==> src/rtl/cu_seq_if.sv <==
// cu_seq_if: control-unit sequencer bus (step/handshake inputs, control and status outputs)
interface cu_seq_if #(parameter int N = 4);
  logic run, halt_req, mem_ready;
  logic [N-1:0] step;
  logic cnt_load, cnt_inc, cnt_clr;
  logic mem_rd, ar_from_pc, ar_from_dr, pc_inc, pc_from_dr, dr_load, ir_load, ac_add, ac_and, ac_inc;
  logic busy, timeout_err, illegal_err;
  logic [15:0] instr_count;
  modport master (
    output run, halt_req, step, mem_ready,
    input  cnt_load, cnt_inc, cnt_clr, mem_rd, ar_from_pc, ar_from_dr, pc_inc, pc_from_dr,
           dr_load, ir_load, ac_add, ac_and, ac_inc, busy, timeout_err, illegal_err, instr_count
  );
  modport slave (
    input  run, halt_req, step, mem_ready,
    output cnt_load, cnt_inc, cnt_clr, mem_rd, ar_from_pc, ar_from_dr, pc_inc, pc_from_dr,
           dr_load, ir_load, ac_add, ac_and, ac_inc, busy, timeout_err, illegal_err, instr_count
  );
endinterface

==> src/rtl/cu_sequencer.sv <==
// cu_sequencer: microprogram step decoder with memory-wait timeout, halt and error handling; CU_SEQ_PERF_EN enables the instruction counter
module cu_sequencer #(
  parameter int N = 4,
  parameter int MEM_TIMEOUT = 15
) (
  input logic clk,
  input logic rst,
  cu_seq_if.slave bus
);
  typedef enum logic [1:0] {IDLE, INIT, RUN, ERR} state_t;
  state_t state;
  logic [N-1:0] step_v;
  logic [31:0] s;
  logic [7:0] wait_cnt;
  logic halt_pend, illegal_err;
  logic in_run, mem_step, rdy, waiting, illegal, timeout, clr, end_halt;
  assign step_v = bus.step;
  assign s = 32'(step_v);
  assign rdy = bus.mem_ready;
  assign in_run = state == RUN;
  assign mem_step = in_run && (s == 1 || s == 3 || s == 5);
  assign waiting = mem_step && !rdy;
  assign illegal = in_run && s >= 9;
  assign timeout = waiting && wait_cnt == 8'(MEM_TIMEOUT - 1);
  assign clr = state == INIT || (in_run && (s == 4 || s == 6 || s == 7 || s == 8)) || illegal;
  assign end_halt = in_run && clr && halt_pend;
  assign bus.cnt_clr = clr;
  assign bus.cnt_inc = (in_run && s == 0) || (mem_step && rdy);
  assign bus.cnt_load = in_run && s == 2;
  assign bus.mem_rd = mem_step;
  assign bus.ar_from_pc = in_run && s == 0;
  assign bus.ar_from_dr = in_run && s == 2;
  assign bus.ir_load = in_run && s == 2;
  assign bus.pc_inc = in_run && s == 1 && rdy;
  assign bus.dr_load = mem_step && rdy;
  assign bus.ac_add = in_run && s == 4;
  assign bus.ac_and = in_run && s == 6;
  assign bus.pc_from_dr = in_run && s == 7;
  assign bus.ac_inc = in_run && s == 8;
  assign bus.busy = state == INIT || in_run;
  assign bus.timeout_err = state == ERR;
  assign bus.illegal_err = illegal_err;
  // control FSM, memory wait counter, pending halt and sticky illegal-step flag
  always_ff @(posedge clk or posedge rst)
    if (rst) begin
      state <= IDLE;
      wait_cnt <= '0;
      halt_pend <= 1'b0;
      illegal_err <= 1'b0;
    end else begin
      state <= state == IDLE ? (bus.run ? INIT : IDLE) :
               state == INIT ? RUN :
               state == ERR ? ERR :
               timeout ? ERR : end_halt ? IDLE : RUN;
      wait_cnt <= waiting ? wait_cnt + 8'd1 : '0;
      halt_pend <= bus.halt_req || (halt_pend && !end_halt);
      illegal_err <= illegal_err || illegal;
    end
`ifdef CU_SEQ_PERF_EN
  logic [15:0] instr_count;
  // counts instructions as they pass FETCH3, wrapping at 16 bits
  always_ff @(posedge clk or posedge rst)
    if (rst) instr_count <= '0;
    else if (in_run && s == 2) instr_count <= instr_count + 16'd1;
  assign bus.instr_count = instr_count;
`else
  assign bus.instr_count = '0;
`endif
endmodule

==> src/flat_wrapper.sv <==
// flat-port wrapper written by rule: the top's interface ports become plain ports
module cu_sequencer_flat 
#(
  parameter int N = 4,
  parameter int MEM_TIMEOUT = 15
)
  (clk, rst, bus_run, bus_halt_req, bus_step, bus_mem_ready, bus_cnt_load, bus_cnt_inc, bus_cnt_clr, bus_mem_rd, bus_ar_from_pc, bus_ar_from_dr, bus_pc_inc, bus_pc_from_dr, bus_dr_load, bus_ir_load, bus_ac_add, bus_ac_and, bus_ac_inc, bus_busy, bus_timeout_err, bus_illegal_err, bus_instr_count);
  cu_seq_if #(.N(N)) bus_i ();
  input logic clk;
  input logic rst;
  input wire logic [$bits(bus_i.run)-1:0] bus_run;
  input wire logic [$bits(bus_i.halt_req)-1:0] bus_halt_req;
  input wire logic [$bits(bus_i.step)-1:0] bus_step;
  input wire logic [$bits(bus_i.mem_ready)-1:0] bus_mem_ready;
  output wire logic [$bits(bus_i.cnt_load)-1:0] bus_cnt_load;
  output wire logic [$bits(bus_i.cnt_inc)-1:0] bus_cnt_inc;
  output wire logic [$bits(bus_i.cnt_clr)-1:0] bus_cnt_clr;
  output wire logic [$bits(bus_i.mem_rd)-1:0] bus_mem_rd;
  output wire logic [$bits(bus_i.ar_from_pc)-1:0] bus_ar_from_pc;
  output wire logic [$bits(bus_i.ar_from_dr)-1:0] bus_ar_from_dr;
  output wire logic [$bits(bus_i.pc_inc)-1:0] bus_pc_inc;
  output wire logic [$bits(bus_i.pc_from_dr)-1:0] bus_pc_from_dr;
  output wire logic [$bits(bus_i.dr_load)-1:0] bus_dr_load;
  output wire logic [$bits(bus_i.ir_load)-1:0] bus_ir_load;
  output wire logic [$bits(bus_i.ac_add)-1:0] bus_ac_add;
  output wire logic [$bits(bus_i.ac_and)-1:0] bus_ac_and;
  output wire logic [$bits(bus_i.ac_inc)-1:0] bus_ac_inc;
  output wire logic [$bits(bus_i.busy)-1:0] bus_busy;
  output wire logic [$bits(bus_i.timeout_err)-1:0] bus_timeout_err;
  output wire logic [$bits(bus_i.illegal_err)-1:0] bus_illegal_err;
  output wire logic [$bits(bus_i.instr_count)-1:0] bus_instr_count;
  assign bus_i.run = bus_run;
  assign bus_i.halt_req = bus_halt_req;
  assign bus_i.step = bus_step;
  assign bus_i.mem_ready = bus_mem_ready;
  assign bus_cnt_load = bus_i.cnt_load;
  assign bus_cnt_inc = bus_i.cnt_inc;
  assign bus_cnt_clr = bus_i.cnt_clr;
  assign bus_mem_rd = bus_i.mem_rd;
  assign bus_ar_from_pc = bus_i.ar_from_pc;
  assign bus_ar_from_dr = bus_i.ar_from_dr;
  assign bus_pc_inc = bus_i.pc_inc;
  assign bus_pc_from_dr = bus_i.pc_from_dr;
  assign bus_dr_load = bus_i.dr_load;
  assign bus_ir_load = bus_i.ir_load;
  assign bus_ac_add = bus_i.ac_add;
  assign bus_ac_and = bus_i.ac_and;
  assign bus_ac_inc = bus_i.ac_inc;
  assign bus_busy = bus_i.busy;
  assign bus_timeout_err = bus_i.timeout_err;
  assign bus_illegal_err = bus_i.illegal_err;
  assign bus_instr_count = bus_i.instr_count;
  cu_sequencer #(.N(N), .MEM_TIMEOUT(MEM_TIMEOUT)) u_core (.clk(clk), .rst(rst), .bus(bus_i));
endmodule
==> config.mk <==
export PLATFORM = asap7
export DESIGN_NAME = cu_sequencer_flat
export DESIGN_NICKNAME = d
export VERILOG_FILES = /design/src/rtl/cu_seq_if.sv /design/src/rtl/cu_sequencer.sv /design/src/flat_wrapper.sv
export SDC_FILE = /design/constraint.sdc
export NUM_CORES = 1
export LEC_CHECK = 0
export CAP_MARGIN = 15
export CORE_UTILIZATION = 40
export CORNER = WC
export CTS_CLUSTER_SIZE = 30
export DETAILED_ROUTE_END_ITERATION = 8
export DONT_BUFFER_PORTS = 1
export SETUP_SLACK_MARGIN = 5.0
export SYNTH_ARGS = -nofsm -noshare
export SYNTH_HDL_FRONTEND = slang
export SYNTH_SLANG_ARGS = --single-unit
export TNS_END_PERCENT = 1
==> constraint.sdc <==
# times in ps, capacitances in fF
create_clock -name clk -period 365 [get_ports clk]
set_clock_uncertainty 20 [all_clocks]
set_input_delay 36.5 -clock clk [delete_from_list [all_inputs] [get_ports clk]]
set_output_delay 36.5 -clock clk [all_outputs]
set_load 3 [all_outputs]
======== After elaboration in Yosys (flattened, before gate mapping) ========
Index checks and enable logic that the tools add are counted.
cells by class
  shift-type cells ........................ 0
  mux-type cells .......................... 7
  equality and inequality tests ........... 12
  $lt $le $gt $ge ......................... 1
  bitwise logic cells ..................... 0
  multiply operators ...................... 0
  reduce and logical (&&, ||, !) cells .... 32
  $add $sub $neg .......................... 1
  divide/modulo/power cells ............... 0
operator list
  cell                 number
  $logic_not 32->1     1
  $logic_and 1x1->1    17
  $eq 4x3->1 const B   4
  $logic_or 1x1->1     11
  $mux 2               5
  $add 8x1->8 const B  1
  $eq 4x2->1 const B   2
  $eq 8x4->1 const B   1
  $mux 8               1
  $eq 2x2->1 const B   2
  $eq 4x1->1 const B   1
  $eq 4x4->1 const B   1
  $ge 4x4->1 const B   1
  $eq 2x1->1 const B   1
  $logic_not 1->1      2
  $logic_not 2->1      1
  $mux 1               1
word-level totals
  bits in read-only memories .............. 0
  bits in registers ....................... 12
  memories ................................ 0
  input port bits ......................... 9
  output and inout bits ................... 32
  bits in latches ......................... 0
  RAM bits ................................ 0

======== Longest topological paths before layout ========
  depth after elaboration ................. 14
  depth in mapped cells ................... 5
  mapped depth without buffers ............ 4

======== Worst setup path before layout ========
Ideal clock, no wire load.
  path type ............................... reg-to-output
  start ................................... register u_core.state[0]
  end ..................................... output port bus_cnt_load
  cell stages (with the launch flop) ...... 6
  path buffers ............................ 1
  path slack .............................. -26.7 ps
  required time ........................... 308.5 ps
  arrival ................................. 335.2 ps
  cell sequence ........................... DFFASRHQNx1 > INVx1 > OR3x1 > NOR2x1 > AND3x1 > BUFx2
between the ends
  word-level cells in the longest chain between the ends .. 2
RTL lines
  element                 line                text
  start, declared         cu_sequencer.sv:11  state_t state;
  start signal, assigned  cu_sequencer.sv:51  state <= state == IDLE ? (bus.run ? INIT : IDLE) :
  $eq 2x2->1              cu_sequencer.sv:20  assign in_run = state == RUN;
  $logic_and 1x1->1       -
  end, declared           flat_wrapper.sv:15  output wire logic [$bits(bus_i.cnt_load)-1:0] bus_cnt_load;
No other way between the ends.

======== Worst setup path in the final report ========
  start ................................... register u_core.state[1]
  end ..................................... output port bus_cnt_inc
between the ends
  word-level cells in the longest chain between the ends .. 4
  elaborated cells between the ends (all ways) .. 5
RTL lines
  element             line                text
  $eq 2x2->1 *        cu_sequencer.sv:20
  $logic_and 1x1->1   cu_sequencer.sv:21  assign mem_step = in_run && (s == 1 || s == 3 || s == 5);
  $logic_and 1x1->1   cu_sequencer.sv:28  assign bus.cnt_inc = (in_run && s == 0) || (mem_step && rdy);
  $logic_or 1x1->1 *  cu_sequencer.sv:28
  end, declared       flat_wrapper.sv:16  output wire logic [$bits(bus_i.cnt_inc)-1:0] bus_cnt_inc;
Every way passes the cells marked *; elsewhere a longest branch is shown, timed or not.

==> flow_metrics.tcl <==
set metrics [dict create \
    status "finished, violations left" \
    violations "negative setup slack" \
    synth_warnings 1 \
    hold_end "u_core.halt_pend" \
    synth.avg_cell_area_um2 0.121 \
    ys.flop_type "DFFASRHQNx1" \
    clockRootBuffer "BUFx2" \
    dr.first_iter.drc_count 13 \
    final_util_pct 55.1 \
    place_congestion 0.475 \
    num_rows 19 \
    cts_inserted_buffers 3 \
    netlist_area_um2 12.0 \
    wl_m2_um 81 \
    setup_viol 15 \
    required_ps 309 \
    n_antenna_cell 0 \
    die_x_um 7.47 \
    ff2ff_path_depth 5 \
    clock_sinks 12 \
    drc 0 \
    drive_gt1_share_pct 42.1 \
    antenna_left 0 \
    clkLatencyLatePin_ps 61 \
    maxSlewHeadroom_pct 74.6 \
    die_height_um 7.47 \
    rsz0062_at_grt "true" \
    reg2reg_to "u_core.wait_cnt[7]" \
    htreeDepth 1 \
    io_pins 41 \
    p_leak_nw 164 \
    fmax_mhz 2550 \
    synthCells 99 \
    hold_violations 0 \
    vias_per_cell 5.11 \
    dp_slack_ps 15.0 \
    grt_pass1_vias 810 \
    synth.distinct_cells 23 \
    crit_chain "INVx2 -> AND4x2 -> AND3x2 -> OR2x2" \
    track_usage_pct 4.92 \
    hp-start "bus_step[3]" \
    wl_per_cell_um 1.31 \
    vias 874 \
    path_clk_slew_ps 36 \
    synthTopCellsByArea "DFFASRHQNx1, BUFx2, AND3x1" \
    gr-total-overflow 0 \
    min_path_cells 3 \
    slowest_stage "DFFASRHQNx1" \
    cp_data_arrival_time_ps 336 \
    fillers 155 \
    cts_buffer_depth 2 \
    drt_pass1_iterations 4 \
    core_area_um2 27.7 \
    tightestPinTransition_ps 81.3 \
    area_delta_synth_final_pct 27.4 \
    cts_tree "built" \
    path_class "reg2out" \
    m3WireLength_um 95 \
    dieArea_um2 55.8 \
    cpPeakStageDelay_ps 109 \
    crit_buf_inv 1 \
    multiInputGateArea_um2 5.64 \
    ys_async_sr_fraction_pct 100 \
    register_area_um2 4.55 \
    drv_slew 0 \
    wl_m4_um 32 \
    hold_path.class "in2reg" \
    period_share_pct 108 \
    routed.top_layer "M5" \
    port_buffers 0 \
    synth_seq_area_share_pct 38.0 \
    grt_max_degree 13 \
    synth_area_leader_cell "DFFASRHQNx1" \
    max_cap_viol_count 0 \
    grt_first_pass_wirelength_um 364 \
    synth_top_cells_by_count "BUFx2, DFFASRHQNx1, INVx1, AND3x1, NOR2x1" \
    setup-tns-final_ps -210 \
    synth-seq-cells 12 \
    vdd_drop_max_uv 3730 \
    finalPower_mw 0.101 \
    nets 143 \
    critPathTopFamily "simple AND/OR/NAND/NOR gates" \
    yosysTopAreaCellShare_pct 38.0 \
    path_max_fanout 5 \
    drt-total-wl_um 224 \
    synth.most_common_cell "BUFx2" \
    layout_setup_ws_ps -27.7 \
    powerDensity_nw_per_um2 6610 \
    initial_utilization_pct 43.2 \
    dp_hpwl_um 185 \
    end_kind "output port" \
    r2r_slack_ps -3 \
    r2r-start "u_core.state[1]" \
    start_kind "register" \
    fin_crit_ps 393 \
]
area by class of cell:
class / instances / share of cell area [%]
multi-input combinational: 53 / 37.0
sequential: 12 / 29.8
timing repair buffer: 24 / 11.7
tie: 28 / 8.03
tap: 38 / 7.27
inverter: 12 / 3.63
clock buffer: 4 / 2.58
repair_timing:
action,4_1_cts,5_1_grt
cloned,0,0
pin swaps,3,7
endpoints found under the setup margin,13,14
gates resized for setup,7,2
hold endpoints to repair,17,0
hold buffers,9,0
setup buffers,1,2
cells by family (layout without fill, tap and decap cells):
| logic type | count (synthesis) | in the layout | share of synthesized area (%) |
|---|---|---|---|
| xor+xnor | 3 | 3 | 4.02 |
| simple gates | 40 | 40 | 31.9 |
| buf+inv | 32 | 40 | 16.7 |
| flops | 12 | 12 | 38.0 |
| compound gates | 10 | 10 | 8.65 |
| other cells | 2 | 28 | 0.731 |
flip-flops by register name, indices dropped and copies added (netlist names):
| register | cells |
|---|---|
| u_core.wait_cnt | 8 |
| u_core.state | 2 |
| u_core.halt_pend | 1 |
| u_core.bus.illegal_err | 1 |
placed cells by master (no fill, tap or decap), drive strengths merged, types with 3 or more instances in the layout:
cell type	instances
AO21	4
XOR2	3
AND3	15
OAI21	4
OR3	4
NOR2	5
INV	12
AND2	4
TIELO	16
OR2	4
AND4	3
DFFASRHQN	12
NAND2	4
TIEHI	12
BUF	28
how the worst max path moves through the flow:
| stage | from | end | slack (ps) | cells after the start |
|---|---|---|---|---|
| floorplan | u_core.wait_cnt[1] | u_core.wait_cnt[6] | -6 | 4 |
| global placement | u_core.wait_cnt[4] | u_core.wait_cnt[6] | 16 | 4 |
| detailed placement | u_core.state[1] | u_core.wait_cnt[4] | 15 | 4 |
| CTS | u_core.state[1] | bus_cnt_inc | -33 | 4 |
| global route | u_core.state[1] | bus_cnt_inc | -38 | 4 |
| finish | u_core.state[1] | bus_cnt_inc | -28 | 4 |
stage by stage:
step	instances	instance area [um^2]	hold slack (ps)
2_1_floorplan	125	13.3	18.5
3_3_place_gp	155	13.7	20.1
3_5_place_dp	155	13.7	20.9
4_1_cts	169	15.1	4.99
5_1_grt	171	15.3	3.90
6_report	171	15.3	6.56
where the power goes:
part | switching [mW] | internal (mW)
Sequential | 0.00291 | 0.0257
Clock | 0.00987 | 0.0137
Combinational | 0.0268 | 0.0216
Total | 0.0396 | 0.0610
worst register-to-register path, stage by stage (launching register included):
cell and delay (ps):
DFFASRHQNx1 109, INVx2 21, AND4x2 61, BUFx2 36, AND3x4 47, AND3x2 45
metal layers:
layer	vias to the layer above	track usage (%)
M2	442	10.8
M6	0	0
M5	0	1.48
M1	341	-
M7	-	0
M4	23	3.33
M3	68	8.73
(Power assumes the default switching activity.)
